This run uses the ASAP7 PDK with modified .lib files. The gates' delay, capacitance and power values were changed, so the results differ from those of the original ASAP7. The other PDK files (.lef, .gds, wire RC) are unchanged.

<file path="src/rtl/alu_share_pkg.sv">
// alu_share_pkg: shared types and constants for the ALU-sharing controller.
//   state_e   : controller FSM states
//   W_DEF     : default operand width
//   NUM_REQ   : number of requesters served
//   STAT_W    : width of the optional per-requester grant counters
package alu_share_pkg;
    localparam int W_DEF   = 4;
    localparam int NUM_REQ = 2;
    localparam int STAT_W  = 8;

    typedef enum logic [1:0] {
        ST_IDLE = 2'd0,
        ST_EXEC = 2'd1,
        ST_RESP = 2'd2
    } state_e;
endpackage

</file>
<file path="src/rtl/alu_share_ctrl_if.sv">
// alu_share_ctrl_if: bundles the request, ALU and response signals of the
// ALU-sharing controller.
//   slave  : controller side (takes requests and ALU results, drives ALU
//            operands and responses)
//   master : environment side (clients, consumer and the ALU itself)
interface alu_share_ctrl_if
    import alu_share_pkg::*;
#(
    parameter int W = W_DEF
);
    logic [NUM_REQ-1:0] req_valid;
    logic [NUM_REQ-1:0] req_ready;
    logic [W-1:0]       req_a0, req_b0;
    logic               req_cin0;
    logic [W-1:0]       req_a1, req_b1;
    logic               req_cin1;
    logic [W-1:0]       alu_a, alu_b;
    logic               alu_cin;
    logic [W-1:0]       alu_out1;
    logic               alu_cout;
    logic [2*W-1:0]     alu_out2;
    logic               rsp_valid;
    logic               rsp_ready;
    logic               rsp_id;
    logic [W-1:0]       rsp_out1;
    logic               rsp_cout;
    logic [2*W-1:0]     rsp_out2;

    modport slave (
        input  req_valid, req_a0, req_b0, req_cin0, req_a1, req_b1, req_cin1,
        input  alu_out1, alu_cout, alu_out2, rsp_ready,
        output req_ready, alu_a, alu_b, alu_cin,
        output rsp_valid, rsp_id, rsp_out1, rsp_cout, rsp_out2
    );

    modport master (
        output req_valid, req_a0, req_b0, req_cin0, req_a1, req_b1, req_cin1,
        output alu_out1, alu_cout, alu_out2, rsp_ready,
        input  req_ready, alu_a, alu_b, alu_cin,
        input  rsp_valid, rsp_id, rsp_out1, rsp_cout, rsp_out2
    );
endinterface

</file>
<file path="src/rtl/alu_share_ctrl_rr_arb2.sv">
// rr_arb2: combinational two-way round-robin arbiter.
//   req  : request bits
//   last : most recently granted requester
//   gnt  : one-hot grant (zero when nothing requests)
// The pointer itself is owned and updated by the parent.
module rr_arb2 (
    input  logic [1:0] req,
    input  logic       last,
    output logic [1:0] gnt
);
    always_comb begin
        gnt = req;
        // On a tie the requester that did not win last time goes next.
        if (req == 2'b11) gnt = last ? 2'b01 : 2'b10;
    end
endmodule

</file>
<file path="src/rtl/alu_share_ctrl.sv">
// alu_share_ctrl: shares one combinational ALU between two requesters.
//   clk, rst_n : clock, synchronous active-low reset
//   bus        : request handshake, ALU operand/result wires, response
//                handshake (see alu_share_ctrl_if)
//   grant_cnt0/1 : saturating accept counters, present only when
//                  ALU_SHARE_STATS_EN is defined
// One transaction at a time: IDLE accepts and registers operands, EXEC lets
// the ALU settle for a cycle and captures its outputs, RESP holds the result
// until the consumer takes it.
module alu_share_ctrl
    import alu_share_pkg::*;
#(
    parameter int W = W_DEF
)(
    input  logic clk,
    input  logic rst_n,
    alu_share_ctrl_if.slave bus
`ifdef ALU_SHARE_STATS_EN
    ,
    output logic [STAT_W-1:0] grant_cnt0,
    output logic [STAT_W-1:0] grant_cnt1
`endif
);
    state_e             state_q, state_d;
    logic               last_q, last_d;
    logic               owner_q, owner_d;
    logic [W-1:0]       alu_a_q, alu_a_d, alu_b_q, alu_b_d;
    logic               alu_cin_q, alu_cin_d;
    logic               rsp_id_q, rsp_id_d;
    logic [W-1:0]       rsp_out1_q, rsp_out1_d;
    logic               rsp_cout_q, rsp_cout_d;
    logic [2*W-1:0]     rsp_out2_q, rsp_out2_d;
    logic [NUM_REQ-1:0] gnt, ready;

    rr_arb2 u_arb (.req(bus.req_valid), .last(last_q), .gnt(gnt));

    always_comb begin
        state_d    = state_q;
        last_d     = last_q;
        owner_d    = owner_q;
        alu_a_d    = alu_a_q;
        alu_b_d    = alu_b_q;
        alu_cin_d  = alu_cin_q;
        rsp_id_d   = rsp_id_q;
        rsp_out1_d = rsp_out1_q;
        rsp_cout_d = rsp_cout_q;
        rsp_out2_d = rsp_out2_q;
        ready      = '0;
        case (state_q)
            ST_IDLE: begin
                ready = gnt;
                if (gnt != '0) begin
                    alu_a_d   = gnt[1] ? bus.req_a1   : bus.req_a0;
                    alu_b_d   = gnt[1] ? bus.req_b1   : bus.req_b0;
                    alu_cin_d = gnt[1] ? bus.req_cin1 : bus.req_cin0;
                    owner_d   = gnt[1];
                    last_d    = gnt[1];
                    state_d   = ST_EXEC;
                end
            end
            ST_EXEC: begin
                rsp_id_d   = owner_q;
                rsp_out1_d = bus.alu_out1;
                rsp_cout_d = bus.alu_cout;
                rsp_out2_d = bus.alu_out2;
                state_d    = ST_RESP;
            end
            ST_RESP: if (bus.rsp_ready) state_d = ST_IDLE;
            default: state_d = ST_IDLE;
        endcase
    end

    always_ff @(posedge clk) begin
        if (!rst_n) begin
            state_q    <= ST_IDLE;
            last_q     <= 1'b1;
            owner_q    <= 1'b0;
            alu_a_q    <= '0;
            alu_b_q    <= '0;
            alu_cin_q  <= 1'b0;
            rsp_id_q   <= 1'b0;
            rsp_out1_q <= '0;
            rsp_cout_q <= 1'b0;
            rsp_out2_q <= '0;
        end else begin
            state_q    <= state_d;
            last_q     <= last_d;
            owner_q    <= owner_d;
            alu_a_q    <= alu_a_d;
            alu_b_q    <= alu_b_d;
            alu_cin_q  <= alu_cin_d;
            rsp_id_q   <= rsp_id_d;
            rsp_out1_q <= rsp_out1_d;
            rsp_cout_q <= rsp_cout_d;
            rsp_out2_q <= rsp_out2_d;
        end
    end

    // Ready is held low while reset is asserted so no client sees an
    // accept strobe that the flops will not honour.
    assign bus.req_ready = rst_n ? ready : '0;
    assign bus.alu_a     = alu_a_q;
    assign bus.alu_b     = alu_b_q;
    assign bus.alu_cin   = alu_cin_q;
    assign bus.rsp_valid = (state_q == ST_RESP);
    assign bus.rsp_id    = rsp_id_q;
    assign bus.rsp_out1  = rsp_out1_q;
    assign bus.rsp_cout  = rsp_cout_q;
    assign bus.rsp_out2  = rsp_out2_q;

`ifdef ALU_SHARE_STATS_EN
    logic [NUM_REQ-1:0][STAT_W-1:0] cnt_q, cnt_d;

    always_comb begin
        cnt_d = cnt_q;
        for (int i = 0; i < NUM_REQ; i++) begin
            if (ready[i] && cnt_q[i] != '1) cnt_d[i] = cnt_q[i] + 1'b1;
        end
    end

    always_ff @(posedge clk) begin
        if (!rst_n) cnt_q <= '0;
        else        cnt_q <= cnt_d;
    end

    assign grant_cnt0 = cnt_q[0];
    assign grant_cnt1 = cnt_q[1];
`endif
endmodule

</file>
<file path="src/flat_wrapper.sv">
// flat-port wrapper written by rule: the top's interface ports become plain ports
module alu_share_ctrl_flat import alu_share_pkg::*;
#(
    parameter int W = W_DEF
)
  (clk, rst_n, bus_req_valid, bus_req_a0, bus_req_b0, bus_req_cin0, bus_req_a1, bus_req_b1, bus_req_cin1, bus_alu_out1, bus_alu_cout, bus_alu_out2, bus_rsp_ready, bus_req_ready, bus_alu_a, bus_alu_b, bus_alu_cin, bus_rsp_valid, bus_rsp_id, bus_rsp_out1, bus_rsp_cout, bus_rsp_out2);
  alu_share_ctrl_if #(.W(W)) bus_i ();
  input  logic clk;
  input  logic rst_n;
  input wire logic [$bits(bus_i.req_valid)-1:0] bus_req_valid;
  input wire logic [$bits(bus_i.req_a0)-1:0] bus_req_a0;
  input wire logic [$bits(bus_i.req_b0)-1:0] bus_req_b0;
  input wire logic [$bits(bus_i.req_cin0)-1:0] bus_req_cin0;
  input wire logic [$bits(bus_i.req_a1)-1:0] bus_req_a1;
  input wire logic [$bits(bus_i.req_b1)-1:0] bus_req_b1;
  input wire logic [$bits(bus_i.req_cin1)-1:0] bus_req_cin1;
  input wire logic [$bits(bus_i.alu_out1)-1:0] bus_alu_out1;
  input wire logic [$bits(bus_i.alu_cout)-1:0] bus_alu_cout;
  input wire logic [$bits(bus_i.alu_out2)-1:0] bus_alu_out2;
  input wire logic [$bits(bus_i.rsp_ready)-1:0] bus_rsp_ready;
  output wire logic [$bits(bus_i.req_ready)-1:0] bus_req_ready;
  output wire logic [$bits(bus_i.alu_a)-1:0] bus_alu_a;
  output wire logic [$bits(bus_i.alu_b)-1:0] bus_alu_b;
  output wire logic [$bits(bus_i.alu_cin)-1:0] bus_alu_cin;
  output wire logic [$bits(bus_i.rsp_valid)-1:0] bus_rsp_valid;
  output wire logic [$bits(bus_i.rsp_id)-1:0] bus_rsp_id;
  output wire logic [$bits(bus_i.rsp_out1)-1:0] bus_rsp_out1;
  output wire logic [$bits(bus_i.rsp_cout)-1:0] bus_rsp_cout;
  output wire logic [$bits(bus_i.rsp_out2)-1:0] bus_rsp_out2;
  assign bus_i.req_valid = bus_req_valid;
  assign bus_i.req_a0 = bus_req_a0;
  assign bus_i.req_b0 = bus_req_b0;
  assign bus_i.req_cin0 = bus_req_cin0;
  assign bus_i.req_a1 = bus_req_a1;
  assign bus_i.req_b1 = bus_req_b1;
  assign bus_i.req_cin1 = bus_req_cin1;
  assign bus_i.alu_out1 = bus_alu_out1;
  assign bus_i.alu_cout = bus_alu_cout;
  assign bus_i.alu_out2 = bus_alu_out2;
  assign bus_i.rsp_ready = bus_rsp_ready;
  assign bus_req_ready = bus_i.req_ready;
  assign bus_alu_a = bus_i.alu_a;
  assign bus_alu_b = bus_i.alu_b;
  assign bus_alu_cin = bus_i.alu_cin;
  assign bus_rsp_valid = bus_i.rsp_valid;
  assign bus_rsp_id = bus_i.rsp_id;
  assign bus_rsp_out1 = bus_i.rsp_out1;
  assign bus_rsp_cout = bus_i.rsp_cout;
  assign bus_rsp_out2 = bus_i.rsp_out2;
  alu_share_ctrl #(.W(W)) u_core (.clk(clk), .rst_n(rst_n), .bus(bus_i));
endmodule
</file>
<file path="config.mk">
export PLATFORM = asap7
export DESIGN_NAME = alu_share_ctrl_flat
export DESIGN_NICKNAME = d
export VERILOG_FILES = /design/src/rtl/alu_share_pkg.sv /design/src/rtl/alu_share_ctrl_if.sv /design/src/rtl/alu_share_ctrl_rr_arb2.sv /design/src/rtl/alu_share_ctrl.sv /design/src/flat_wrapper.sv
export SDC_FILE = /design/constraint.sdc
export NUM_CORES = 1
export LEC_CHECK = 0
export ABC_AREA = 1
export BC_NLDM_LIB_FILES = /design/modified/asap7sc7p5t_AO_RVT_FF_nldm_211120.lib /design/modified/asap7sc7p5t_INVBUF_RVT_FF_nldm_220122.lib /design/modified/asap7sc7p5t_OA_RVT_FF_nldm_211120.lib /design/modified/asap7sc7p5t_SIMPLE_RVT_FF_nldm_211120.lib /design/modified/asap7sc7p5t_SEQ_RVT_FF_nldm_220123.lib
export BUFFER_PORTS_ARGS = -buffer_cell BUFx2_ASAP7_75t_R
export CORE_ASPECT_RATIO = 0.7
export CORE_MARGIN = 1
export CORE_UTILIZATION = 46
export CORNER = BC
export CTS_CLUSTER_SIZE = 20
export DETAILED_ROUTE_END_ITERATION = 6
export GPL_ROUTABILITY_DRIVEN = 0
export HOLD_SLACK_MARGIN = 8.0
export PLACE_DENSITY = 0.85
export SLEW_MARGIN = 40
export SYNTH_ARGS = -nofsm -noshare
export SYNTH_HDL_FRONTEND = slang
export SYNTH_SLANG_ARGS = --single-unit
</file>
<file path="constraint.sdc">
# times in ps, capacitances in fF
create_clock -name clk -period 100 [get_ports clk]
set_input_delay 5 -clock clk [delete_from_list [all_inputs] [get_ports clk]]
set_output_delay 5 -clock clk [all_outputs]
set_load 1 [all_outputs]
</file>
<file path="asap7_excerpts/config.mk">
# From asap7/config.mk (excerpt)
# A value set with ?= is a default, which the design's own settings replace.
export DONT_USE_CELLS          = *x1p*_ASAP7* *xp*_ASAP7*
export DONT_USE_CELLS          += SDF* ICG*
export MIN_ROUTING_LAYER       ?= M2
export MIN_CLK_ROUTING_LAYER   ?= M4
export MAX_ROUTING_LAYER       ?= M7
</file>
<file path="asap7_excerpts/tech.lef">
# From asap7/lef/asap7_tech_1x_201209.lef (excerpt)
LAYER M2
  TYPE ROUTING ;
  DIRECTION HORIZONTAL ;
  WIDTH 0.018 ;
  PITCH 0.045 0.036 ;
END M2
LAYER M3
  TYPE ROUTING ;
  DIRECTION VERTICAL ;
  PITCH 0.036 ;
  WIDTH 0.018 ;
END M3
LAYER M4
  TYPE ROUTING ;
  DIRECTION HORIZONTAL ;
  PITCH 0.048 ;
  WIDTH 0.024 ;
END M4
LAYER M5
  TYPE ROUTING ;
  DIRECTION VERTICAL ;
  PITCH 0.048 ;
  WIDTH 0.024 ;
END M5
LAYER M6
  TYPE ROUTING ;
  DIRECTION HORIZONTAL ;
  PITCH 0.064 ;
  WIDTH 0.032 ;
END M6
LAYER M7
  TYPE ROUTING ;
  DIRECTION VERTICAL ;
  PITCH 0.064 ;
  WIDTH 0.032 ;
  TYPE ROUTING ;
  DIRECTION VERTICAL ;
END M7
# From asap7/lef/asap7sc7p5t_28_R_1x_220121a.lef (excerpt)
SITE asap7sc7p5t
  CLASS CORE ;
  SIZE 0.054 BY 0.270 ;
END asap7sc7p5t
</file>
<file path="asap7_excerpts/setRC.tcl">
# From asap7/setRC.tcl (excerpt)
# Resistance in kohm and capacitance in fF, per um of wire. Final timing uses extracted values instead.
set_layer_rc -layer M2 -resistance 4.62311E-02 -capacitance 1.84542E-01
set_layer_rc -layer M3 -resistance 3.63251E-02 -capacitance 1.53955E-01
set_layer_rc -layer M4 -resistance 2.03083E-02 -capacitance 1.89434E-01
set_layer_rc -layer M5 -resistance 1.93005E-02 -capacitance 1.71593E-01
set_layer_rc -layer M6 -resistance 1.18619E-02 -capacitance 1.76146E-01
set_layer_rc -layer M7 -resistance 1.25311E-02 -capacitance 1.47030E-01
set_wire_rc -signal -resistance 3.23151E-02 -capacitance 1.73323E-01
set_wire_rc -clock -resistance 5.13971E-02 -capacitance 1.44549E-01
</file>
<file path="asap7_excerpts/modified/cells.lib">
/* modified .lib (not the original values) */
/* An excerpt, not the whole library; the values are the modified ones that the flow read. Cells:
   for some kinds of gate, the type with the most instances after synthesis (run 1). Some cells of
   the worst setup path after synthesis (run 1) are included. Some of that path's arcs have their
   delay table, with only the index points near the path's slews and loads. The other tables are
   samples, cut to their first index points. Units and nominal conditions, the same in each file,
   are given once. Other cells, attributes and tables are omitted. */
/* /design/modified/asap7sc7p5t_AO_RVT_FF_nldm_211120.lib (modified) */
library (asap7sc7p5t_AO_RVT_FF_nldm_211120) {
  delay_model : table_lookup;
  capacitive_load_unit (1,ff);
  leakage_power_unit : "1pW";
  time_unit : "1ps";
  voltage_unit : "1V";
  nom_voltage : 0.77;
  lu_table_template (delay_template_7x7_x1) {
    variable_1 : input_net_transition;
    variable_2 : total_output_net_capacitance;
  }
  cell (AOI21x1_ASAP7_75t_R) {
    area : 0.11664;
    leakage_power () {
      value : 112.302;
    }
    pin (Y) {
      direction : output;
      function : "(!A1 * !B) + (!A2 * !B)";
      max_capacitance : 23.04;
      timing () {
        related_pin : "A1";
        timing_sense : negative_unate;
        timing_type : combinational;
        cell_rise (delay_template_7x7_x1) {
          index_1 ("5, 10");
          index_2 ("0.36, 0.72");
          values ( \
            "4.23738, 4.9731", \
            "4.90493, 5.72283" \
          );
        }
      }
    }
    pin (A1) {
      direction : input;
      capacitance : 1.153;
    }
    pin (A2) {
      direction : input;
      capacitance : 1.01349;
    }
    pin (B) {
      direction : input;
      capacitance : 1.15471;
    }
  }
}
/* /design/modified/asap7sc7p5t_INVBUF_RVT_FF_nldm_220122.lib (modified) */
library (asap7sc7p5t_INVBUF_RVT_FF_nldm_211120) {
  lu_table_template (delay_template_7x7_x1) {
    variable_1 : input_net_transition;
    variable_2 : total_output_net_capacitance;
  }
  power_lut_template (power_template_7x7_x1) {
    variable_1 : input_transition_time;
    variable_2 : total_output_net_capacitance;
  }
  cell (BUFx4f_ASAP7_75t_R) {
    area : 0.11664;
    leakage_power () {
      value : 285.289;
    }
    pin (Y) {
      direction : output;
      function : "A";
      max_capacitance : 184.32;
      timing () {
        related_pin : "A";
        timing_sense : positive_unate;
        timing_type : combinational;
        cell_fall (delay_template_7x7_x1) {
          index_1 ("5, 10, 20, 40");
          index_2 ("5.76, 11.52");
          values ( \
            "9.90409, 12.3953", \
            "11.0205, 13.5072", \
            "13.0115, 15.508", \
            "16.1201, 18.6913" \
          );
        }
      }
    }
    pin (A) {
      direction : input;
      capacitance : 1.20984;
    }
  }
  cell (INVx1_ASAP7_75t_R) {
    area : 0.04374;
    leakage_power () {
      value : 56.7522;
    }
    pin (Y) {
      direction : output;
      function : "!A";
      max_capacitance : 46.08;
      timing () {
        related_pin : "A";
        timing_sense : negative_unate;
        timing_type : combinational;
        cell_rise (delay_template_7x7_x1) {
          index_1 ("5, 10, 20");
          index_2 ("0.72, 1.44, 2.88");
          values ( \
            "2.93439, 4.05016, 6.235", \
            "3.76945, 5.00027, 7.17527", \
            "4.95121, 6.58612, 9.16235" \
          );
        }
      }
      internal_power () {
        related_pin : "A";
        rise_power (power_template_7x7_x1) {
          index_1 ("5, 10, 20");
          index_2 ("0.72, 1.44");
          values ( \
            "0.131136, 0.135058", \
            "0.126261, 0.128622", \
            "0.127964, 0.128886" \
          );
        }
      }
    }
    pin (A) {
      direction : input;
      capacitance : 0.724739;
    }
  }
}
/* /design/modified/asap7sc7p5t_OA_RVT_FF_nldm_211120.lib (modified) */
library (asap7sc7p5t_OA_RVT_FF_nldm_211120) {
  lu_table_template (delay_template_7x7_x1) {
    variable_1 : input_net_transition;
    variable_2 : total_output_net_capacitance;
  }
  power_lut_template (power_template_7x7_x1) {
    variable_1 : input_transition_time;
    variable_2 : total_output_net_capacitance;
  }
  cell (OAI21x1_ASAP7_75t_R) {
    area : 0.11664;
    leakage_power () {
      value : 168.497;
    }
    pin (Y) {
      direction : output;
      function : "(!A1 * !A2) + (!B)";
      max_capacitance : 46.08;
      timing () {
        related_pin : "A1";
        timing_sense : negative_unate;
        timing_type : combinational;
        cell_rise (delay_template_7x7_x1) {
          index_1 ("5, 10");
          index_2 ("0.72, 1.44");
          values ( \
            "6.09928, 7.63203", \
            "7.30362, 8.81232" \
          );
        }
      }
      internal_power () {
        related_pin : "B";
        when : "(!A1 * A2)";
        rise_power (power_template_7x7_x1) {
          index_1 ("5, 10, 20");
          index_2 ("0.72, 1.44");
          values ( \
            "0.385565, 0.39302", \
            "0.376633, 0.381131", \
            "0.376739, 0.380154" \
          );
        }
      }
    }
    pin (A1) {
      direction : input;
      capacitance : 1.14007;
    }
    pin (A2) {
      direction : input;
      capacitance : 0.992606;
    }
    pin (B) {
      direction : input;
      capacitance : 1.26858;
    }
  }
}
/* /design/modified/asap7sc7p5t_SIMPLE_RVT_FF_nldm_211120.lib (modified) */
library (asap7sc7p5t_SIMPLE_RVT_FF_nldm_250407) {
  lu_table_template (delay_template_7x7) {
    variable_1 : input_net_transition;
    variable_2 : total_output_net_capacitance;
  }
  cell (AND3x1_ASAP7_75t_R) {
    area : 0.08748;
    cell_leakage_power : 87.0511;
    leakage_power () {
      value : 87.0511;
    }
    pin (Y) {
      direction : output;
      function : "(A * B * C)";
      max_capacitance : 46.08;
      timing () {
        related_pin : "A";
        timing_sense : positive_unate;
        timing_type : combinational;
        cell_rise (delay_template_7x7) {
          index_1 ("5, 10");
          index_2 ("0.72, 1.44");
          values ( \
            "8.81892, 10.2522", \
            "9.52199, 10.9473" \
          );
        }
      }
    }
    pin (A) {
      direction : input;
      capacitance : 0.614123;
    }
    pin (B) {
      direction : input;
      capacitance : 0.5757;
    }
    pin (C) {
      direction : input;
      capacitance : 0.606692;
    }
  }
  cell (NAND2x1_ASAP7_75t_R) {
    area : 0.08748;
    cell_leakage_power : 118.297;
    leakage_power () {
      value : 118.297;
    }
    pin (Y) {
      direction : output;
      function : "(!A) + (!B)";
      max_capacitance : 46.08;
      timing () {
        related_pin : "A";
        timing_sense : negative_unate;
        timing_type : combinational;
        cell_rise (delay_template_7x7) {
          index_1 ("5, 10");
          index_2 ("0.72, 1.44");
          values ( \
            "4.49787, 5.65918", \
            "5.44851, 6.61676" \
          );
        }
      }
    }
    pin (A) {
      direction : input;
      capacitance : 0.938713;
    }
    pin (B) {
      direction : input;
      capacitance : 0.940078;
    }
  }
  cell (NAND2x2_ASAP7_75t_R) {
    area : 0.1458;
    pin (Y) {
      direction : output;
      function : "(!A) + (!B)";
      max_capacitance : 92.16;
      timing () {
        related_pin : "B";
        timing_sense : negative_unate;
        timing_type : combinational;
        cell_rise (delay_template_7x7) {
          index_1 ("10, 20, 40");
          index_2 ("1.44, 2.88");
          values ( \
            "4.59532, 5.8243", \
            "5.89877, 7.51958", \
            "7.81301, 9.91974" \
          );
        }
      }
    }
    pin (A) {
      direction : input;
      capacitance : 1.82621;
    }
    pin (B) {
      direction : input;
      capacitance : 1.93293;
    }
  }
  cell (NOR2x1_ASAP7_75t_R) {
    area : 0.08748;
    cell_leakage_power : 79.8188;
    leakage_power () {
      value : 79.8188;
    }
    pin (Y) {
      direction : output;
      function : "(!A * !B)";
      max_capacitance : 46.08;
      timing () {
        related_pin : "A";
        timing_sense : negative_unate;
        timing_type : combinational;
        cell_fall (delay_template_7x7) {
          index_1 ("5, 10");
          index_2 ("2.88, 5.76");
          values ( \
            "6.58498, 10.2319", \
            "7.41992, 11.0822" \
          );
        }
      }
      timing () {
        related_pin : "B";
        timing_sense : negative_unate;
        timing_type : combinational;
        cell_fall (delay_template_7x7) {
          index_1 ("5, 10, 20");
          index_2 ("0.72, 1.44, 2.88");
          values ( \
            "3.11288, 4.09751, 5.97294", \
            "3.83062, 4.89905, 6.79277", \
            "4.75756, 6.17031, 8.42956" \
          );
        }
      }
    }
    pin (A) {
      direction : input;
      capacitance : 1.08944;
    }
    pin (B) {
      direction : input;
      capacitance : 1.10419;
    }
  }
  cell (OR2x2_ASAP7_75t_R) {
    area : 0.08748;
    cell_leakage_power : 158.063;
    leakage_power () {
      value : 158.063;
    }
    pin (Y) {
      direction : output;
      function : "(A) + (B)";
      max_capacitance : 92.16;
      timing () {
        related_pin : "A";
        timing_sense : positive_unate;
        timing_type : combinational;
        cell_rise (delay_template_7x7) {
          index_1 ("5, 10");
          index_2 ("1.44, 2.88, 5.76");
          values ( \
            "11.8555, 13.8104, 17.2566", \
            "13.1509, 15.1007, 18.5533" \
          );
        }
      }
    }
    pin (A) {
      direction : input;
      capacitance : 0.660237;
    }
    pin (B) {
      direction : input;
      capacitance : 0.657848;
    }
  }
}
/* /design/modified/asap7sc7p5t_SEQ_RVT_FF_nldm_220123.lib (modified) */
library (asap7sc7p5t_SEQ_RVT_FF_nldm_220123) {
  lu_table_template (delay_template_7x7) {
    variable_1 : input_net_transition;
    variable_2 : total_output_net_capacitance;
  }
  power_lut_template (passive_power_template_7x1) {
    variable_1 : input_transition_time;
  }
  cell (DFFHQNx1_ASAP7_75t_R) {
    area : 0.2916;
    leakage_power () {
      value : 358.661;
    }
    pin (QN) {
      direction : output;
      function : "IQN";
      max_capacitance : 46.08;
      timing () {
        related_pin : "CLK";
        timing_sense : non_unate;
        timing_type : rising_edge;
        cell_fall (delay_template_7x7) {
          index_1 ("5, 10, 20");
          index_2 ("2.88, 5.76");
          values ( \
            "24.5236, 29.751", \
            "25.426, 30.6529", \
            "27.0249, 32.2534" \
          );
        }
      }
    }
    pin (CLK) {
      direction : input;
      capacitance : 0.433268;
      internal_power () {
        when : "(!D * !QN)";
        fall_power (passive_power_template_7x1) {
          index_1 ("5, 10");
          values ( \
            "0.635046, 0.62992" \
          );
        }
      }
    }
    pin (D) {
      direction : input;
      capacitance : 0.51572;
    }
    ff (IQN,IQNN) {
      clocked_on : "CLK";
      next_state : "!D";
    }
  }
}
</file>
(results with the modified .lib)
Word-level counts from Yosys, hierarchy flattened
Index checks and enable logic that the tools add are counted.
{ "op_classes": {"n_mux": 10, "reduce_logical": 4, "eq_ne": 5} }
{ "ops": {"columns": ["op", "n"], "rows": [
  ["$mux 2", 6],
  ["$mux 4", 2],
  ["$pmux 2 s3", 1],
  ["$eq 2x2->1 const B", 2],
  ["$reduce_and 2->1", 2],
  ["$eq 2x1->1 const B", 1],
  ["$logic_not 2->1", 1],
  ["$ne 2x1->1 const B", 1],
  ["$ne 2x2->1 const B", 1],
  ["$reduce_bool 2->1", 1],
  ["$mux 1", 1]
]} }
{ "totals": {"regBits": 27, "in_bits": 36, "wordCells": 29, "out_inout_bits": 26} }

Logic depth before layout (Yosys ltp)
Gate-level depths: netlist (run 1).
{ "logic_depth": {"depth_word": 5, "mapped_depth": 6, "mapped_depth_nobuf": 6} }

By module
From an unflattened synthesis (run 1), not the netlist that was laid out.
{ "hier_totals": {"cells_unflattened": 183, "area_unflattened_um2": 21.841} }
{ "by_module_without_submodules": {"columns": ["mod", "cells_per_inst", "instances", "area_per_inst_um2", "seq_area_each_um2"], "rows": [
  ["alu_share_ctrl", 177, 1, 21.170, 7.873],
  ["rr_arb2", 6, 1, 0.671, 0.000]
]} }

Worst setup path after synthesis (run 1)
Ideal clock, no wire load.
{ "synth_timing": {"path_kind": "register to register", "start": "register u_core.state_q[1]", "end": "register u_core.alu_a_q[1], in the netlist u_core.bus.alu_a[1]", "stages_incl_launch_ff": 7, "arrival_time_ps": 68.3, "path_slack_ps": 23.0, "t_required_ps": 91.3, "path_buffers": 1, "setup_time_ps": 8.7, "path_cell_list": "DFFHQNx1 NAND2x2 NOR2x1 BUFx4f NAND2x1 NOR2x1 NOR2x2"} }
{ "synth_between": {"elab_chain_cells": 2} }
{ "synth_rtl": {"columns": ["element", "line_no", "rtl"], "rows": [
  ["start: declaration", "alu_share_ctrl.sv:24", "state_e state_q, state_d;"],
  ["start signal: assignment", "alu_share_ctrl.sv:86", "state_q <= state_d;"],
  ["$logic_not 2->1", "alu_share_ctrl.sv:49", "case (state_q)"],
  ["$reduce_and 2->1 (no line)", null, null],
  ["end signal: assignment", "alu_share_ctrl.sv:89", "alu_a_q <= alu_a_d;"],
  ["end: declaration", "alu_share_ctrl.sv:27", "logic [W-1:0] alu_a_q, alu_a_d, alu_b_q, alu_b_d;"]
]} }
Every way passes these cells.
A chain may end at the register's enable or synchronous reset.

Final worst setup path (run 1)
{ "layout_timing": {"start": "register u_core.state_q[1]", "end": "register u_core.alu_b_q[3], in the netlist u_core.bus.alu_b[3]"} }
{ "layout_between": {"elab_chain_cells": 2} }
{ "layout_rtl": {"columns": ["element", "line_no", "rtl"], "rows": [
  ["$logic_not 2->1", "alu_share_ctrl.sv:49", null],
  ["$reduce_and 2->1 (no line)", null, null],
  ["end signal: assignment", "alu_share_ctrl.sv:90", "alu_b_q <= alu_b_d;"],
  ["end: declaration", "alu_share_ctrl.sv:27", null]
]} }
Every way passes these cells.

The excerpt's cells in the synthesized netlist (run 1)
{ "synth_cells_by_type": {"columns": ["lib_cell", "n", "area_um2"], "rows": [
  ["INVx1", 43, 1.881],
  ["DFFHQNx1", 27, 7.873],
  ["OAI21x1", 24, 2.799],
  ["AOI21x1", 15, 1.750],
  ["NAND2x1", 13, 1.137],
  ["NOR2x1", 13, 1.137],
  ["AND3x1", 10, 0.875],
  ["BUFx4f", 5, 0.583],
  ["NAND2x2", 4, 0.583],
  ["OR2x2", 1, 0.087],
  ["other types (8)", 27, 3.893],
  ["total", 182, 22.599]
]} }

Cell delays on the worst setup path before layout (run 1)
Ideal clock, no wire load.
{ "synth_path_start": {"path_kind": "register to register", "launch_clock_arrival_ps": 0.0} }
{ "synth_path_arcs": {"columns": ["lib_cell", "arc", "edge_in_out", "input_transition_ps", "fanout", "output_load_fF", "arc_delay_ps"], "rows": [
  ["DFFHQNx1", "CLK -> QN", "rise -> fall", 0.0, 3, 4.04, 25.7],
  ["NAND2x2", "B -> Y", "fall -> rise", 17.8, 2, 2.16, 6.4],
  ["NOR2x1", "A -> Y", "rise -> fall", 7.6, 4, 4.05, 8.5],
  ["BUFx4f", "A -> Y", "fall -> fall", 13.1, 10, 9.26, 13.2],
  ["NAND2x1", "A -> Y", "fall -> rise", 9.8, 1, 1.10, 6.0],
  ["NOR2x1", "B -> Y", "rise -> fall", 7.2, 1, 2.22, 5.5],
  ["NOR2x2", "B -> Y", "fall -> rise", 8.3, 1, 0.52, 3.1]
]} }
{ "synth_path_end": {"arrival_time_ps": 68.3, "t_required_ps": 91.3, "path_slack_ps": 23.0} }

(results with the modified .lib)
==> flow_summary.yaml, run 1 <==
global_routing:
  grt_pass1_vias: 2060
  gr-total-overflow: 0
  grt_first_pass_wirelength_um: 837
  grt_max_degree: 30
  grtUsageTotal_pct: 8.010
synth:
  synthTopCellsByArea: "DFFHQNx1 (35%), OAI21x1 (12%), INVx1 (8.3%)"
  syn-mean-instance-area_um2: 0.1242
  ys.flop_type: "DFFHQNx1"
  synth_seq_cells: 27
  synth_nets: 218
  syn_area_um2: 22.60
  yosysTopAreaCellShare_pct: 34.84
  ys_seq_area_share_pct: 34.84
  async_flop_share_pct: 0
  yosysWarningCount: 1
  yosys.cell_count.top_type: "INVx1"
  synth_common_cells: "INVx1 (43), DFFHQNx1 (27), OAI21x1 (24)"
  synth_cells: 182
  yosysTopAreaCell: "DFFHQNx1"
  synth_cell_types: 18
die:
  rows: 21
  die-area_um2: 81.60
  die_y_um: 7.864
  die_w_um: 10.38
  initial_core_util_pct: 47.93
  core_area_um2: 47.15
  ioPinCount: 62
final_layout:
  antennaDiodeCount: 0
  nets: 376
  drive_above_1_share_pct: 55.16
  utilization_pct: 74.34
  syn_to_final_growth_pct: 55.10
  fillers: 237
  seq_area_um2: 7.888
  multi_input_area_um2: 11.65
  design_area_um2: 35.05
power:
  ir_drop_mv: 9.699
  clockPowerShare_pct: 15.0
  p_total_uw: 999.5
  p_leak_nw: 37.29
  pwr-share-comb_pct: 42.2
  powerDensity_mw_per_mm2: 28520
  power.share.sequential_pct: 42.9
  internal-power_uw: 624.0
  sw_frac_of_total_pct: 37.57
  p_sw_uw: 375.5
timing:
  finalCritPeriodShare_pct: 96.11
  finalSetupViolCount: 0
  finalSetupTns_ps: 0
  worst_pin_slew_ps: 46.03
  layout_min_cycle_time_ps: 96.11
  hold_slack_ps: 8.614
  finalClockSkew_ps: 2.215
  slew_viol_final: 0
  hold_viol: 0
  maxSlewHeadroom_pct: 85.61
  clock.fmax_mhz: 10400
drt:
  via_per_inst: 5.304
  route.vias.total: 2021
  drt-total-wl_um: 525
  drtIter0Drc: 26
  dr.pass1.iters: 3
  antenna_left: 0
  wl_per_cell_um: 1.378
  drc: 0
setup_path:
  regToRegStartpoint: "u_core.state_q[1]"
  startpoint: "u_core.state_q[1]"
  slowest_delay_ps: 30
  crit_path_end_kind: "flip-flop"
  critPathKind: "flip-flop to flip-flop"
  rr_worst_depth: 8
  cp-endpoint: "u_core.bus.alu_b[3]"
  reg2reg_to: "u_core.bus.alu_b[3]"
  crit_slowest_cell: "DFFHQNx2"
  cp_max_fo: 14
  crit_arrival_ps: 115
  rrSetupSlack_ps: 4
  worstPathCellList: "NAND2x2, NOR2x1, BUFx4f, NAND2x1, NOR2x1, BUFx2, NOR2x2, BUFx2"
  required_ps: 119
  worstSetupStartpointType: "flip-flop"
run_status:
  status: "complete, no violations"
hold_path:
  hp-class: "primary input to flip-flop"
clocking:
  clkTransAtPathRegs_ps: 21
  cts_tree: "done"
  numCtsBuffers: 3
  clockBufferDepth: 2
  insertion_delay_ps: 24
  cts-root-buf: "BUFx2"
  cts.sinks: 27
  cts.htree.levels: 1
placement:
  place_area_um2: 27.54
  hpwl_um: 321.3
  port-buffer-count: 61
run:
  drv_cap: 0
-- logic make-up (layout without fill, tap and decap cells) --
family / count (synthesis) / in the layout / share of synthesized area, %
compound gates: 40 / 40 / 20.52
buf+inv: 53 / 210 / 14.13
flops: 27 / 27 / 34.84
simple gates: 62 / 62 / 30.52
-- metrics by stage --
| step | cells | setup slack, ps |
|---|---|---|
| after floorplan | 182 | 22.99 |
| after CTS | 377 | 0.7755 |
| final | 381 | 3.892 |
| after global placement | 281 | 19.88 |
| after global routing | 381 | -0.4108 |
| after detailed placement | 281 | 17.63 |
-- worst max-delay path: cells and delay by family (launching register included) --
family / cells / cell delay [ps]
simple gates: 5 / 27
flops: 1 / 30
buf+inv: 3 / 30
-- worst min path at each step --
stage	to	from	cells after the start	slack [ps]
after floorplan	u_core.bus.rsp_out2[3]	bus_alu_out2[3]	2	6
after global placement	u_core.bus.rsp_out2[2]	bus_alu_out2[2]	3	13
after detailed placement	u_core.bus.rsp_out2[6]	bus_alu_out2[6]	3	13
after CTS	u_core.bus.rsp_out1[2]	bus_alu_out1[2]	6	9
after global routing	u_core.bus.rsp_out1[1]	bus_alu_out1[1]	6	9
final	u_core.bus.alu_b[2]	bus_req_b0[2]	7	9
-- cells in the final DEF (no fill, tap or decap) --
cell      instances
AND2x2            2
AND2x4            1
AND3x1           10
AO21x1            1
AOI21x1          15
BUFx2           157
BUFx3             8
BUFx4f            1
BUFx6f            1
DFFHQNx1         26
DFFHQNx2          1
INVx1            43
NAND2x1          11
NAND2x2           6
NAND3x1           9
NOR2x1           13
NOR2x2            9
OAI21x1          24
OR2x2             1
-- flip-flops by register name (all words and copies together) (netlist names) --
| register | cells |
|---|---|
| u_core.bus.rsp_out2 | 8 |
| u_core.bus.alu_a | 4 |
| u_core.bus.alu_b | 4 |
| u_core.bus.rsp_out1 | 4 |
| u_core.state_q | 2 |
| u_core.bus.alu_cin | 1 |
| u_core.bus.rsp_cout | 1 |
| u_core.bus.rsp_id | 1 |
| u_core.last_q | 1 |
| u_core.owner_q | 1 |
-- area by class of cell --
| class | count | area share (%) |
|---|---|---|
| Timing Repair Buffer | 163 | 34.57 |
| Multi-Input combinational cell | 102 | 33.24 |
| Sequential cell | 27 | 22.50 |
| Inverter | 43 | 5.366 |
| Tap cell | 42 | 3.494 |
| Clock buffer | 4 | 0.8319 |
-- metal layers --
metal  vias up  share of wire [%]  routed length [um]  track usage [%]
M7           -                  0                   0                0
M6           0                  0                   0                0
M5           0                8.4                  44            3.724
M4          43                7.8                  41            3.137
M3          99                 50                 263            17.06
M2        1014                 33                 175            15.33
M1         865                  -                   -                -
-- what timing repair did --
action,CTS,global route
setup buffers,0,4
hold endpoints to repair,26,0
pin swaps,0,1
gates cloned,0,0
endpoints found under the setup margin,1,5
hold buffers,92,0
resized for setup,1,3
-- power groups by stage --
stage          Sequential (mW)  Combinational, mW  Clock (mW)
2_1_floorplan            0.440              0.262           0
3_3_place_gp             0.440              0.326           0
3_5_place_dp             0.441              0.330           0
4_1_cts                  0.428              0.410       0.150
5_1_grt                  0.430              0.444       0.160
6_report                 0.428              0.422       0.150
No activity file was read; power rests on OpenSTA's default activity.
==> run 2: changes to the inputs <==
--- a/config.mk
+++ b/config.mk
@@ -8,15 +8,18 @@
 export ABC_AREA = 1
 export BC_NLDM_LIB_FILES = /design/modified/asap7sc7p5t_AO_RVT_FF_nldm_211120.lib /design/modified/asap7sc7p5t_INVBUF_RVT_FF_nldm_220122.lib /design/modified/asap7sc7p5t_OA_RVT_FF_nldm_211120.lib /design/modified/asap7sc7p5t_SIMPLE_RVT_FF_nldm_211120.lib /design/modified/asap7sc7p5t_SEQ_RVT_FF_nldm_220123.lib
 export BUFFER_PORTS_ARGS = -buffer_cell BUFx2_ASAP7_75t_R
+export CAP_MARGIN = 0
+export CELL_PAD_IN_SITES_DETAIL_PLACEMENT = 1
+export CELL_PAD_IN_SITES_GLOBAL_PLACEMENT = 1
 export CORE_ASPECT_RATIO = 0.7
 export CORE_MARGIN = 1
-export CORE_UTILIZATION = 46
+export CORE_UTILIZATION = 38
 export CORNER = BC
 export CTS_CLUSTER_SIZE = 20
 export DETAILED_ROUTE_END_ITERATION = 6
 export GPL_ROUTABILITY_DRIVEN = 0
 export HOLD_SLACK_MARGIN = 8.0
-export PLACE_DENSITY = 0.85
+export PLACE_DENSITY = 0.9
 export SLEW_MARGIN = 40
 export SYNTH_ARGS = -nofsm -noshare
 export SYNTH_HDL_FRONTEND = slang
(results with the modified .lib)
==> run 2 against run 1 <==
Utilization down 12 points. Via count up 1.1%. Worst setup slack worse by 0.98 ps. Sequential share of layout area down 0.23 points. Clock skew down 0.33 ps. First-iteration DRC count down 42%. Count of clock-buffer cells in the layout unchanged. Die area up 16%. Sequential power about the same. Routed wire length up 13%. Cell area up 0.83%. Maximum frequency down 1.0%. Critical path type unchanged.
==> flow_summary.yaml, run 2 (synthesized netlist as in run 1, its figures left out) <==
final_layout:
  seq_area_um2: 7.873
  antennaDiodeCount: 0
  layout_commonest_cell: "BUFx2"
  most-common-layout-cells: "BUFx2 (168), INVx1 (43), DFFHQNx1 (27), OAI21x1 (24), AOI21x1 (15)"
  fillers: 509
  multi_input_area_um2: 11.53
  design_area_um2: 35.34
  syn_to_final_growth_pct: 56.39
  nets: 381
  drive_above_1_share_pct: 54.94
  final_cells: 390
  largest_reg_flops: 8
drt:
  drt-total-wl_um: 593
  dr.pass1.iters: 2
  via_per_inst: 5.238
  drc: 0
  route.vias.total: 2043
  drtIter0Drc: 15
  antenna_left: 0
  wl_per_cell_um: 1.521
power:
  power.share.sequential_pct: 42.5
  powerDensity_mw_per_mm2: 28480
  p_leak_nw: 37.00
  p_sw_uw: 379.3
  internal-power_uw: 627.3
  pwr-share-comb_pct: 42.6
  ir_drop_mv: 11.24
  clockPowerShare_pct: 14.8
  sw_frac_of_total_pct: 37.68
timing:
  hold_slack_ps: 6.778
  hold_viol: 0
  clock.fmax_mhz: 10300
  layout_min_cycle_time_ps: 97.09
  finalCritPeriodShare_pct: 97.09
  rsz0062_at_grt: "false"
  finalSetupViolCount: 0
  finalSetupTns_ps: 0
  finalClockSkew_ps: 1.883
  slew_viol_final: 0
  worst_pin_slew_ps: 43.53
  timing.final.ws_setup_ps: 2.909
  maxSlewHeadroom_pct: 86.40
run_status:
  status: "complete, no violations"
clocking:
  clkTransAtPathRegs_ps: 20
  cts.htree.levels: 1
  cts_tree: "done"
  postCtsHoldBufs: 101
  cts.repair.resized: 0
  cts-root-buf: "BUFx2"
  insertion_delay_ps: 24
  cts_setup_buffers: 0
  numCtsBuffers: 3
  cts.sinks: 27
  clockBufferDepth: 2
setup_path:
  crit_cells: 8
  crit_arrival_ps: 119
  reg2reg_to: "u_core.bus.alu_a[2]"
  rrSetupSlack_ps: 3
  required_ps: 121
  regToRegStartpoint: "u_core.state_q[1]"
  worstSetupStartpointType: "flip-flop"
  critPathKind: "flip-flop to flip-flop"
  crit_path_end_kind: "flip-flop"
  worstPathCellList: "NAND2x2, NOR2x1, BUFx6f, NAND2x1, NOR2x1, BUFx2, NOR2x2, BUFx2"
  cp_max_fo: 22
  rr_worst_depth: 8
  path_buf_inv: 3
  cp_top_family: "flip-flops"
  crit_slowest_cell: "DFFHQNx1"
  slowest_delay_ps: 30
die:
  rows: 23
  core_area_um2: 57.01
  die-area_um2: 94.81
  die_w_um: 11.22
  initial_core_util_pct: 39.64
  ioPinCount: 62
  die_y_um: 8.452
placement:
  place_ws_ps: 19.90
  hpwl_um: 345.1
  port-buffer-count: 61
  place_area_um2: 27.54
  dp_cells: 283
global_routing:
  busiest_layer: "M3"
  grt_max_degree: 30
  gr-total-overflow: 0
  grt_use_m2_pct: 13.45
  grt_pass1_vias: 2226
  m4_usage_pct: 2.499
  global_route.usage.m3_pct: 19.91
  grtUsageTotal_pct: 8.114
  grt_first_pass_wirelength_um: 958
hold_path:
  hp-class: "primary input to flip-flop"
  hold_depth: 6
  hold_end: "u_core.owner_q"
  hp-start: "bus_req_valid[0]"
run:
  drv_cap: 0
## run 2: cell types whose count changed in the layout (fill, tap and decap cells not counted), sizes merged
| cell | delta |
|---|---|
| BUF | +5 |
## run 2: how the worst max path moves through the flow
stage | from | end | slack, ps
after global placement | u_core.state_q[1] | u_core.bus.alu_b[1] | 20
after floorplan | u_core.state_q[1] | u_core.bus.alu_a[1] | 23
after CTS | u_core.last_q | u_core.bus.alu_a[0] | 7
final | u_core.state_q[1] | u_core.bus.alu_a[2] | 3
after global routing | u_core.last_q | u_core.bus.alu_a[2] | 0.2
after detailed placement | u_core.state_q[1] | u_core.bus.alu_b[1] | 20
## run 2: worst reg2reg max path, stage by stage, from the launching register on
cell and delay, ps:
DFFHQNx1 30, NAND2x2 8, NOR2x1 6, BUFx6f 12
NAND2x1 15, NOR2x1 5, BUFx2 10, NOR2x2 3
BUFx2 7
## run 2: per-stage QoR
step           utilization, %  power (mW)
2_1_floorplan               -      0.7019
3_3_place_gp            48.31      0.7659
3_5_place_dp            48.31      0.7715
4_1_cts                 61.74       1.001
5_1_grt                 61.99       1.042
6_report                61.99       1.007
## run 2: layer usage
layer | vias up | wire [um]
M5 | 0 | 41
M3 | 94 | 324
M7 | - | 0
M4 | 43 | 41
M1 | 875 | -
M6 | 0 | 0
M2 | 1031 | 185
## run 2: area by class of cell
class | instances | area share, %
tap | 46 | 3.795
multi-input combinational | 102 | 32.63
sequential | 27 | 22.28
clock buffer | 4 | 0.8251
timing repair buffer | 168 | 35.15
inverter | 43 | 5.322
## run 2: power by group through the flow
stage | sequential, mW | combinational, mW | clock [mW]
floorplan | 0.440 | 0.262 | 0
CTS | 0.428 | 0.422 | 0.151
detailed placement | 0.441 | 0.330 | 0
global route | 0.430 | 0.454 | 0.158
global placement | 0.440 | 0.326 | 0
finish | 0.428 | 0.429 | 0.149
==> run 3: changes to the inputs <==
--- a/config.mk
+++ b/config.mk
@@ -18,6 +18,7 @@
 export CTS_CLUSTER_SIZE = 20
 export DETAILED_ROUTE_END_ITERATION = 6
 export GPL_ROUTABILITY_DRIVEN = 0
+export GPL_TIMING_DRIVEN = 0
 export HOLD_SLACK_MARGIN = 8.0
 export PLACE_DENSITY = 0.9
 export SLEW_MARGIN = 40
(results with the modified .lib)
==> run 3 against run 2 <==
Highest routed layer unchanged. Clock power is essentially flat. Largest power group unchanged. Cell area grew 3.5%. Non-clock buffer count grew 9. Die area is the same. Worst setup slack worse by 0.76 ps. Utilization grew 2.2 points. Register-to-register slack about the same. Count of clock-buffer cells in the layout stayed put. Via count increased by 4.8%.
==> flow_summary.yaml, run 3 (synthesized netlist as in run 1, its figures left out) <==
die:
  die-area_um2: 94.81
  die_w_um: 11.22
  initial_core_util_pct: 39.64
  core_area_um2: 57.01
  rows: 23
  die_y_um: 8.452
  ioPinCount: 62
final_layout:
  largest_reg_flops: 8
  seq_area_um2: 7.873
  nets: 390
  final_cells: 399
  most-common-layout-cells: "BUFx2 (167), INVx1 (43), DFFHQNx1 (27), OAI21x1 (24), AOI21x1 (15)"
  multi_input_area_um2: 11.59
  fillers: 511
  drive_above_1_share_pct: 56.37
  layout_commonest_cell: "BUFx2"
  syn_to_final_growth_pct: 61.87
  antennaDiodeCount: 0
drt:
  wl_per_cell_um: 1.724
  via_per_inst: 5.366
  dr.pass1.iters: 3
  drc: 0
  route.vias.total: 2141
  drt-total-wl_um: 688
  drtIter0Drc: 50
  antenna_left: 0
power:
  p_total_mw: 1.041
  ir_drop_mv: 10.42
  p_leak_nw: 39.15
  powerDensity_mw_per_mm2: 28450
timing:
  layout_min_cycle_time_ps: 97.85
  hold_viol: 0
  finalClockSkew_ps: 1.938
  maxSlewHeadroom_pct: 90.31
  finalSetupTns_ps: 0
  clock.fmax_mhz: 10220
  slew_viol_final: 0
  worst_pin_slew_ps: 31.01
  finalSetupViolCount: 0
  timing.final.ws_setup_ps: 2.148
  finalCritPeriodShare_pct: 97.85
setup_path:
  critPathKind: "flip-flop to flip-flop"
  cp_max_fo: 10
  required_ps: 119
  regToRegStartpoint: "u_core.state_q[1]"
  crit_arrival_ps: 117
  worstPathCellList: "NAND2x2, NOR2x1, BUFx4f, NAND2x1, NOR2x1, BUFx2, NOR2x2, BUFx2"
  crit_slowest_cell: "DFFHQNx1"
  slowest_delay_ps: 30
  crit_path_end_kind: "flip-flop"
  worstSetupStartpointType: "flip-flop"
  rrSetupSlack_ps: 2
  rr_worst_depth: 8
  reg2reg_to: "u_core.bus.alu_cin"
placement:
  port-buffer-count: 60
  place_ws_ps: 18.04
  hpwl_um: 376
  dp_cells: 288
global_routing:
  grt_first_pass_wirelength_mm: 1.079
  grt_pass1_vias: 2338
  grtUsageTotal_pct: 9.272
  grt_max_degree: 15
  gr-total-overflow: 0
clocking:
  cts-root-buf: "BUFx2"
  cts.sinks: 27
  clockBufferDepth: 2
  cts_tree: "done"
  cts.htree.levels: 1
  insertion_delay_ps: 24
  numCtsBuffers: 3
  clkTransAtPathRegs_ps: 20
hold_path:
  hp-start: "bus_req_valid[0]"
  hp-class: "primary input to flip-flop"
  hold_end: "u_core.owner_q"
  hold_depth: 6
run_status:
  status: "complete, no violations"
run:
  drv_cap: 0
==> run 3: cell types whose count changed in the layout (fill, tap and decap cells not counted), sizes merged <==
cell / previous run / this run
BUF: 172 / 181
==> run 3: how the worst max path moves through the flow <==
stage	startpoint	endpoint	slack (ps)
2_1_floorplan	u_core.state_q[1]	u_core.bus.alu_a[1]	23
3_3_place_gp	u_core.state_q[1]	u_core.bus.alu_a[3]	19
3_5_place_dp	u_core.state_q[1]	u_core.bus.alu_b[1]	18
4_1_cts	u_core.last_q	bus_req_ready[1]	0.4
5_1_grt	u_core.state_q[1]	u_core.bus.alu_b[1]	-2
6_report	u_core.state_q[1]	u_core.bus.alu_cin	2
==> run 3: metrics by stage <==
stage	cell area, um2	util (%)	hold WS [ps]
6_report	36.58	64.17	8.526
3_3_place_gp	28.31	49.67	13.34
3_5_place_dp	28.31	49.67	13.60
5_1_grt	36.58	64.17	8.131
2_1_floorplan	22.60	-	5.691
4_1_cts	36.00	63.15	-1.187
==> run 3: layout make-up <==
type                       count  share of cell area (%)
inverter                      43                   5.141
multi-input combinational    102                   31.69
buffer                        10                   3.747
timing repair buffer         167                   33.44
sequential                    27                   21.52
clock buffer                   4                  0.7971
tap                           46                   3.667
==> run 3: timing repair <==
item                       4_1_cts  5_1_grt
resized for setup                1        3
setup endpoints to repair        1        3
pin swaps                        0        1
setup buffers                    0        4
hold endpoints to repair        27        1
hold buffers                   101        2
==> run 3: critical path: cells and delay by family, from the launching register on <==
family                 cells  cell delay, ps
buffers and inverters      3              30
AND/OR/NAND/NOR            5              30
flip-flops                 1              30
==> run 3: where the power goes <==
| group | leakage [nW] | switching, mW | internal [mW] | total (mW) |
|---|---|---|---|---|
| clock | 0.285 | 0.112 | 0.0368 | 0.149 |
| sequential | 10.3 | 0.0183 | 0.410 | 0.429 |
| combinational | 28.5 | 0.266 | 0.197 | 0.464 |
==> run 3: routing by layer <==
layer	share of wire [%]	wire length (um)	global-route usage, %	vias up
M7	0	0	0	-
M6	0	0	0	0
M5	6.3	43	2.964	0
M4	6.0	41	2.542	47
M3	56	383	22.55	97
M2	32	220	16.42	1104
M1	-	-	-	893
